===== src/rtl/lcd_ctrl_if.sv =====
// rtl/lcd_ctrl_if.sv - LSU-side store strobe and LCD bus bundle for lcd_ctrl
//
// Purpose: groups the store handshake coming from the LSU and every signal the
// controller drives back (LCD pins and status) into one bundle.
// Signals:
//   lcd_wr     1   one-cycle store strobe into the LCD window
//   lcd_wdata  32  store data: [31]=display power, [8]=RS, [7:0]=byte
//   lcd_data   8   LCD data bus
//   lcd_rs     1   register select
//   lcd_rw     1   read/write, always 0
//   lcd_en     1   enable strobe
//   lcd_on     1   LCD power/backlight
//   busy       1   transaction or init in progress
//   init_done  1   init sequence complete
//   drop       1   sticky: a store was rejected while busy
//   status     32  {29'b0, drop, init_done, busy}
// Modports: master = LSU side, slave = controller side.

interface lcd_ctrl_if;
    logic        lcd_wr;
    logic [31:0] lcd_wdata;
    logic [7:0]  lcd_data;
    logic        lcd_rs;
    logic        lcd_rw;
    logic        lcd_en;
    logic        lcd_on;
    logic        busy;
    logic        init_done;
    logic        drop;
    logic [31:0] status;

    modport master (
        output lcd_wr, lcd_wdata,
        input  lcd_data, lcd_rs, lcd_rw, lcd_en, lcd_on,
        input  busy, init_done, drop, status
    );

    modport slave (
        input  lcd_wr, lcd_wdata,
        output lcd_data, lcd_rs, lcd_rw, lcd_en, lcd_on,
        output busy, init_done, drop, status
    );
endinterface


===== src/rtl/lcd_ctrl.sv =====
// rtl/lcd_ctrl.sv - HD44780-style character LCD controller with autonomous init
//
// Purpose: turns each LSU store into a timed RS/RW/EN/DATA write cycle, runs the
// power-up init sequence after reset and exposes a busy/status word.
// Ports:
//   i_clk    in  system clock, rising edge
//   i_reset  in  asynchronous, active-low reset
//   lcd      slave side of lcd_ctrl_if (store strobe in, LCD pins and status out)
// Every output is a register (status is a plain concatenation of registers).

module lcd_ctrl #(
    parameter int T_PWRUP = 750000,
    parameter int T_SETUP = 2,
    parameter int T_EN    = 12,
    parameter int T_HOLD  = 2,
    parameter int T_CMD   = 2000,
    parameter int T_CLR   = 82000
) (
    input  logic        i_clk,
    input  logic        i_reset,
    lcd_ctrl_if.slave   lcd
);

    localparam int M1    = (T_PWRUP > T_CLR) ? T_PWRUP : T_CLR;
    localparam int M2    = (M1 > T_CMD) ? M1 : T_CMD;
    localparam int M3    = (M2 > T_EN) ? M2 : T_EN;
    localparam int M4    = (M3 > T_SETUP) ? M3 : T_SETUP;
    localparam int T_MAX = (M4 > T_HOLD) ? M4 : T_HOLD;
    localparam int CW    = (T_MAX > 1) ? $clog2(T_MAX) : 1;

    localparam logic [CW-1:0] L_PWRUP = CW'(T_PWRUP - 1);
    localparam logic [CW-1:0] L_SETUP = CW'(T_SETUP - 1);
    localparam logic [CW-1:0] L_EN    = CW'(T_EN - 1);
    localparam logic [CW-1:0] L_HOLD  = CW'(T_HOLD - 1);
    localparam logic [CW-1:0] L_CMD   = CW'(T_CMD - 1);
    localparam logic [CW-1:0] L_CLR   = CW'(T_CLR - 1);

    localparam logic [2:0] S_PWRUP     = 3'd0;
    localparam logic [2:0] S_INIT_LOAD = 3'd1;
    localparam logic [2:0] S_SETUP     = 3'd2;
    localparam logic [2:0] S_EN_HI     = 3'd3;
    localparam logic [2:0] S_HOLD      = 3'd4;
    localparam logic [2:0] S_WAIT      = 3'd5;
    localparam logic [2:0] S_IDLE      = 3'd6;

    localparam logic [2:0] LAST_IDX = 3'd5;

    logic [2:0]    state;
    logic [CW-1:0] cnt;
    logic [2:0]    idx;
    logic [7:0]    data_q;
    logic          rs_q;
    logic          en_q;
    logic          on_q;
    logic          busy_q;
    logic          done_q;
    logic          drop_q;
    logic [7:0]    rom_byte;
    logic          is_slow;
    logic          cnt_zero;
    logic          unused_wdata;

    // Init ROM: function set x3, display on, clear, entry mode.
    always_comb begin
        rom_byte = 8'h06;
        case (idx)
            3'd0, 3'd1, 3'd2: rom_byte = 8'h38;
            3'd3:             rom_byte = 8'h0C;
            3'd4:             rom_byte = 8'h01;
            default:          rom_byte = 8'h06;
        endcase
    end

    // Clear display and return home need the long settle time.
    assign is_slow  = !rs_q && ((data_q == 8'h01) || (data_q == 8'h02));
    assign cnt_zero = (cnt == '0);

    always_ff @(posedge i_clk or negedge i_reset) begin
        if (!i_reset) begin
            state  <= S_PWRUP;
            cnt    <= L_PWRUP;
            idx    <= 3'd0;
            data_q <= 8'h00;
            rs_q   <= 1'b0;
            en_q   <= 1'b0;
            on_q   <= 1'b0;
            busy_q <= 1'b1;
            done_q <= 1'b0;
            drop_q <= 1'b0;
        end else begin
            // busy_q is low only in IDLE, so any store seen while it is high is lost.
            if (lcd.lcd_wr && busy_q) begin
                drop_q <= 1'b1;
            end
            case (state)
                S_PWRUP: begin
                    if (cnt_zero) state <= S_INIT_LOAD;
                    else          cnt   <= cnt - 1'b1;
                end
                S_INIT_LOAD: begin
                    data_q <= rom_byte;
                    rs_q   <= 1'b0;
                    cnt    <= L_SETUP;
                    state  <= S_SETUP;
                end
                S_SETUP: begin
                    if (cnt_zero) begin
                        en_q  <= 1'b1;
                        cnt   <= L_EN;
                        state <= S_EN_HI;
                    end else begin
                        cnt <= cnt - 1'b1;
                    end
                end
                S_EN_HI: begin
                    if (cnt_zero) begin
                        en_q  <= 1'b0;
                        cnt   <= L_HOLD;
                        state <= S_HOLD;
                    end else begin
                        cnt <= cnt - 1'b1;
                    end
                end
                S_HOLD: begin
                    if (cnt_zero) begin
                        cnt   <= is_slow ? L_CLR : L_CMD;
                        state <= S_WAIT;
                    end else begin
                        cnt <= cnt - 1'b1;
                    end
                end
                S_WAIT: begin
                    if (!cnt_zero) begin
                        cnt <= cnt - 1'b1;
                    end else if (done_q || (idx == LAST_IDX)) begin
                        done_q <= 1'b1;
                        busy_q <= 1'b0;
                        state  <= S_IDLE;
                    end else begin
                        idx   <= idx + 1'b1;
                        state <= S_INIT_LOAD;
                    end
                end
                S_IDLE: begin
                    if (lcd.lcd_wr && !busy_q) begin
                        data_q <= lcd.lcd_wdata[7:0];
                        rs_q   <= lcd.lcd_wdata[8];
                        on_q   <= lcd.lcd_wdata[31];
                        busy_q <= 1'b1;
                        cnt    <= L_SETUP;
                        state  <= S_SETUP;
                    end
                end
                default: begin
                    en_q   <= 1'b0;
                    busy_q <= 1'b1;
                    cnt    <= L_PWRUP;
                    state  <= S_PWRUP;
                end
            endcase
        end
    end

    assign unused_wdata = ^lcd.lcd_wdata[30:9];

    assign lcd.lcd_data  = data_q;
    assign lcd.lcd_rs    = rs_q;
    assign lcd.lcd_rw    = 1'b0;
    assign lcd.lcd_en    = en_q;
    assign lcd.lcd_on    = on_q;
    assign lcd.busy      = busy_q;
    assign lcd.init_done = done_q;
    assign lcd.drop      = drop_q;
    assign lcd.status    = {29'b0, drop_q, done_q, busy_q};

endmodule


===== src/flat_wrapper.sv =====
// flat-port wrapper written by rule: the top's interface ports become plain ports
module lcd_ctrl_flat 
#(
    parameter int T_PWRUP = 750000,
    parameter int T_SETUP = 2,
    parameter int T_EN    = 12,
    parameter int T_HOLD  = 2,
    parameter int T_CMD   = 2000,
    parameter int T_CLR   = 82000
)
  (i_clk, i_reset, lcd_lcd_wr, lcd_lcd_wdata, lcd_lcd_data, lcd_lcd_rs, lcd_lcd_rw, lcd_lcd_en, lcd_lcd_on, lcd_busy, lcd_init_done, lcd_drop, lcd_status);
  lcd_ctrl_if lcd_i ();
  input  logic i_clk;
  input  logic i_reset;
  input wire logic [$bits(lcd_i.lcd_wr)-1:0] lcd_lcd_wr;
  input wire logic [$bits(lcd_i.lcd_wdata)-1:0] lcd_lcd_wdata;
  output wire logic [$bits(lcd_i.lcd_data)-1:0] lcd_lcd_data;
  output wire logic [$bits(lcd_i.lcd_rs)-1:0] lcd_lcd_rs;
  output wire logic [$bits(lcd_i.lcd_rw)-1:0] lcd_lcd_rw;
  output wire logic [$bits(lcd_i.lcd_en)-1:0] lcd_lcd_en;
  output wire logic [$bits(lcd_i.lcd_on)-1:0] lcd_lcd_on;
  output wire logic [$bits(lcd_i.busy)-1:0] lcd_busy;
  output wire logic [$bits(lcd_i.init_done)-1:0] lcd_init_done;
  output wire logic [$bits(lcd_i.drop)-1:0] lcd_drop;
  output wire logic [$bits(lcd_i.status)-1:0] lcd_status;
  assign lcd_i.lcd_wr = lcd_lcd_wr;
  assign lcd_i.lcd_wdata = lcd_lcd_wdata;
  assign lcd_lcd_data = lcd_i.lcd_data;
  assign lcd_lcd_rs = lcd_i.lcd_rs;
  assign lcd_lcd_rw = lcd_i.lcd_rw;
  assign lcd_lcd_en = lcd_i.lcd_en;
  assign lcd_lcd_on = lcd_i.lcd_on;
  assign lcd_busy = lcd_i.busy;
  assign lcd_init_done = lcd_i.init_done;
  assign lcd_drop = lcd_i.drop;
  assign lcd_status = lcd_i.status;
  lcd_ctrl #(.T_PWRUP(T_PWRUP), .T_SETUP(T_SETUP), .T_EN(T_EN), .T_HOLD(T_HOLD), .T_CMD(T_CMD), .T_CLR(T_CLR)) u_core (.i_clk(i_clk), .i_reset(i_reset), .lcd(lcd_i));
endmodule

===== config.mk =====
export PLATFORM = asap7
export DESIGN_NAME = lcd_ctrl_flat
export DESIGN_NICKNAME = d
export VERILOG_FILES = /design/src/rtl/lcd_ctrl_if.sv /design/src/rtl/lcd_ctrl.sv /design/src/flat_wrapper.sv
export SDC_FILE = /design/constraint.sdc
export NUM_CORES = 1
export LEC_CHECK = 0
export BUFFER_PORTS_ARGS = -buffer_cell BUFx2_ASAP7_75t_R
export CORE_UTILIZATION = 40
export CORNER = TC
export CTS_CLUSTER_DIAMETER = 10
export DETAILED_ROUTE_END_ITERATION = 10
export PLACE_DENSITY = 0.71
export SYNTH_ARGS = -nofsm -noshare
export SYNTH_HDL_FRONTEND = slang
export SYNTH_SLANG_ARGS = --single-unit

===== constraint.sdc =====
# times in ps, capacitances in fF
create_clock -name i_clk -period 770 [get_ports i_clk]
set_input_delay 0 -clock i_clk [delete_from_list [all_inputs] [get_ports i_clk]]
set_output_delay 0 -clock i_clk [all_outputs]
set_load 10 [all_outputs]

Word level (Yosys, flattened, before mapping). Index checks and enable logic that the tools add are counted. Widths: inputs -> output; s select.

Multiplexer cells: 27. Equality and inequality tests: 21. Add/subtract/negate cells: 2. Reductions and logical operators: 23. Bitwise operators: 3.

Operators by type and width (number): $pmux 20 s6 (1); $mux 20 (5); $mux 3 (7); $pmux 3 s7 (1); $logic_not 20->1 (1); $sub 20x1->20 const B (1); $pmux 6 s3 (1); $mux 17 (1); $pmux 8 s2 (1); $eq 3x3->1 const B (5); $ne 2x1->1 const B (7); $eq 3x2->1 const B (4); $reduce_or 5->1 (2); $reduce_and 3->1 (3); $eq 8x1->1 const B (1); $eq 8x2->1 const B (1); $mux 8 (1); $eq 3x1->1 const B (2); $logic_not 3->1 (2); $mux 1 (6); $pmux 1 s3 (2); $reduce_and 2->1 (3); $reduce_and 6->1 (1); $reduce_and 4->1 (1); other kinds (10) (16).

Register bits after elaboration: 40. Output and inout port bits: 47. Input port bits: 35. Logic and storage cells: 86.

Depth between registers and ports, before layout.
Word-level depth: 6. Mapped depth: 8. Mapped depth without buffers: 5.

Worst setup path before layout. No wires, ideal clock.

Path type: reg2reg. Start point: reg u_core.state[0]. End point: reg u_core.cnt[14]. Library setup time: 27.6 ps. Stages on the path, launching flop included: 7. Clock period less this slack: 294.0 ps. Slack: 476.0 ps. Arrival time: 266.5 ps. Data required time: 742.4 ps. Path through: DFFASRHQNx1 -> INVx1 -> OR4x1 -> OA31x2 -> BUFx2 -> OA211x2 -> AOI22x1.

Cells in the longest elaborated chain, start to end: 4.

RTL lines: from (decl) (RTL line lcd_ctrl.sv:48) `logic [2:0] state;`; from (signal assigned) (RTL line lcd_ctrl.sv:80) `state <= S_PWRUP;`; from (signal assigned) (RTL line lcd_ctrl.sv:97) `if (cnt_zero) state <= S_INIT_LOAD;`; from (signal assigned) (RTL line lcd_ctrl.sv:104) `state <= S_SETUP;`; $eq 3x3->1 or $logic_not 3->1 (tied branches) (RTL line lcd_ctrl.sv:95) `case (state)`; $reduce_or 2->1 (no source line); $ne 2x2->1 (no source line); $reduce_and 2->1 (no source line); to (signal assigned) (RTL line lcd_ctrl.sv:98) `else cnt <= cnt - 1'b1;`; to (signal assigned) (RTL line lcd_ctrl.sv:112) `cnt <= cnt - 1'b1;`; to (signal assigned) (RTL line lcd_ctrl.sv:121) `cnt <= cnt - 1'b1;`; to (decl) (RTL line lcd_ctrl.sv:49) `logic [CW-1:0] cnt;`.

Several ways; a longest one is shown, not always the timed one. A chain may end at the register's enable or synchronous reset.

Final worst setup path.
Start point: reg u_core.cnt[3]. End point: reg u_core.cnt[6].

Cells in the longest elaborated chain, start to end: 3.

RTL lines: $sub 20x1->20 or $logic_not 20->1 (tied branches); $mux 20, or another cell as far along (RTL line lcd_ctrl.sv:107) `if (cnt_zero) begin`; $pmux 20 s6 or $reduce_and 2->1 (tied branches).

Several ways; a longest one is shown, not always the timed one. The select of a mux whose other input is x is not followed.

==> results.ini <==
[outcome]
status = completed

[critical_path]
path_max_fanout = 18
r2r_cells = 5
cp.required_ps = 815
path_class = reg -> reg
cp.arrival_ps = 485
crit_path_end_kind = flip-flop
worstSetupStartpointType = flip-flop

[routing]
drc = 0
post_drt_wl_per_cell_um = 1.71
dr.pass1.iters = 3
ant_nets = 0
vias = 3110
viasPerCell = 6.62
drtIter0Drc = 97
routed_wl_um = 805

[logic_synthesis]
synth-simple-area-share_pct = 25.0
syn_avg_cell_area_sq_um = 0.131
yosysSeqAreaShare_pct = 36.8
synth_comb_area_leader = simple AND/OR/NAND/NOR gates
synth_seq_cells = 40
synthAdderAreaFrac_pct = 0.318
synth_compound_area_share_pct = 22.5
syn-cell-area_sq_um = 41.2
synth-xor-area-share_pct = 2.37
yosys_warnings = 1
netlist_instances = 314
synth_cell_types = 37

[clock_network]
cts_sinks = 40
post_cts_resized = 0
cts_hold_buffers = 27
htree_levels = 2
clock-root-buffer = BUFx2
cts_inserted_buffers = 5
cts_buffer_depth = 2
clk_latency_ps = 57
cts_tree = built
postCtsSetupRepairBufs = 0
path_clk_slew_ps = 44

[pwr]
power_leakage_nw = 39.7
power.share.clock_pct = 35.5
p_int_mw = 0.0535
p_sw_mw = 0.0364
power_mw = 0.0900
powerDensity_nw_per_um2 = 1910
vdd_drop_max_mv = 0.776
switching_share_pct = 40.5
p_seq_share_pct = 46.9
p_comb_share_pct = 17.6

[cells_and_area]
regArea_sq_um = 15.2
final_area_sq_um = 47.2
nets = 430
layout-drive-gt1-share_pct = 31.6
final_cell_mix = BUFx2, DFFASRHQNx1, TIEHIx1
syn2layout_area_growth_pct = 14.4
final_common_cell = BUFx2
fin_cells = 470
multi_input_area_sq_um = 20.7
post-route-util_pct = 46.8
fillers = 525
n_antenna_cell = 0

[global_routing]
gr-usage-all-layers_pct = 6.73
grt_overflow = 0
grt_pass1_vias = 2951
grt_first_pass_wirelength_um = 1340
grt_max_degree = 27

[placed_design]
place_area_sq_um = 44.6
place.gp.congestion = 0.516
dp.cells = 435
hpwlAfterDp_um = 562
post-place-ws_ps = 335
portBuffers = 29

[timing]
slew_viol_final = 0
setup_ws_ps = 329
fmax_ghz = 2.27
fin_skew_ps = 6.07
setup_viol = 0
min_period_over_period_pct = 57.2
worst_pin_slew_ps = 191
hold_violations = 0
fin_tns_setup_ps = 0
slew_headroom_pct = 40.4
rsz0062_at_grt = no
fin_hold_ws_ps = 2.41
period_needed_ps = 441

[die]
dieArea_sq_um = 148
core_sq_um = 101
row_count = 37
die_w_um = 12.2
fp.dieH_um = 12.2
start_util_pct = 40.9
pin_count = 82

[min_path]
whs_path_depth = 5
hold_class = in -> reg

[job]
cap_violations = 0

## layer usage
metal	vias up	GRT usage (%)	wire length [um]
M1	1159	-	-
M4	39	2.10	76
M3	198	14.0	405
M2	1714	15.0	297
M6	0	0	0
M5	0	1.61	26
M7	-	0	0
## cell type report
cell class | instances | area share, %
Clock buffer | 5 | 0.772
Clock inverter | 3 | 0.587
Inverter | 32 | 2.97
Multi-Input combinational cell | 190 | 43.8
Sequential cell | 40 | 32.1
Tap cell | 74 | 4.57
Tie cell | 70 | 6.49
Timing Repair Buffer | 56 | 8.65
## cell usage after synthesis
cell         instances  share of area (%)
OAI21x1              5                1.4
INVx1               32                3.4
OR5x1                2               0.57
DFFASRHQNx1         40                 37
BUFx3                8                1.7
AO21x1              21                4.5
OA31x2               1               0.53
NAND3x2              1               0.71
XNOR2x1              1               0.42
OA22x2               1               0.35
AO22x1               1               0.32
OA211x2              8                2.3
OR4x1                9                2.2
AO32x1               4                1.1
AND5x2               1               0.71
NAND3x1              7                2.7
XOR2x2               2               0.78
AO221x1              1               0.35
AND3x1              18                3.8
TIEHIx1              1               0.11
OA21x2              24                5.9
AOI22x1              2               0.71
NOR2x1               4               0.85
BUFx2               40                7.1
NAND2x1             20                4.2
AO31x2               3                1.7
AND4x1               7                1.7
TIELOx1              1               0.11
XNOR2x2              3                1.2
OR2x2                2               0.42
OAI22x1              7                2.5
AND2x2              14                3.0
BUFx6f               2               0.71
MAJx2                1               0.32
AND5x1               6                1.7
OR3x1               11                2.3
AOI21x1              3               0.85
## power groups by stage
stage          logic (mW)  clock network, mW  registers (mW)
2_1_floorplan      0.0136                  0          0.0439
3_3_place_gp       0.0134                  0          0.0440
3_5_place_dp       0.0134                  0          0.0440
4_1_cts            0.0156             0.0325          0.0422
5_1_grt            0.0165             0.0342          0.0422
6_report           0.0158             0.0319          0.0422
## worst max-delay path, cell delays in order, from the launching register on
cell	delay, ps
DFFASRHQNx1	81
AND3x1	64
AND3x1	76
AO32x1	118
AO31x2	58
AO32x1	26
## cells by family (layout without fill, tap and decap cells)
kind of cell / after synthesis / after routing
AOI/OAI and AO/OA: 81 / 81
buffers and inverters: 82 / 96
other: 2 / 70
xor gates and xnor gates: 6 / 6
and+or+nand+nor: 102 / 102
adders and majority gates: 1 / 1
DFF: 40 / 40
## flip-flops by register name, indices dropped and copies added, names as in the netlist
name / flops
u_core.lcd.lcd_rs: 1
u_core.lcd.drop: 1
u_core.lcd.lcd_en: 1
u_core.lcd.lcd_data: 8
u_core.cnt: 20
u_core.lcd.busy: 1
u_core.lcd.init_done: 1
u_core.state: 3
u_core.idx: 3
u_core.lcd.lcd_on: 1
## path summary, 6_finish.rpt
check | from | slack [ps] | endpoint
max | u_core.cnt[3] | 329 | u_core.cnt[6]
min | lcd_lcd_wdata[8] | 2 | u_core.lcd.lcd_rs
max reg2reg | u_core.cnt[3] | 329 | u_core.cnt[6]
min reg2reg | u_core.lcd.init_done | 53 | u_core.lcd.init_done
max in group asynchronous | i_reset | 665 | u_core.lcd.lcd_data[3]
min in group asynchronous | i_reset | 4 | u_core.cnt[12]
No activity file was read; power rests on OpenSTA's default activity.
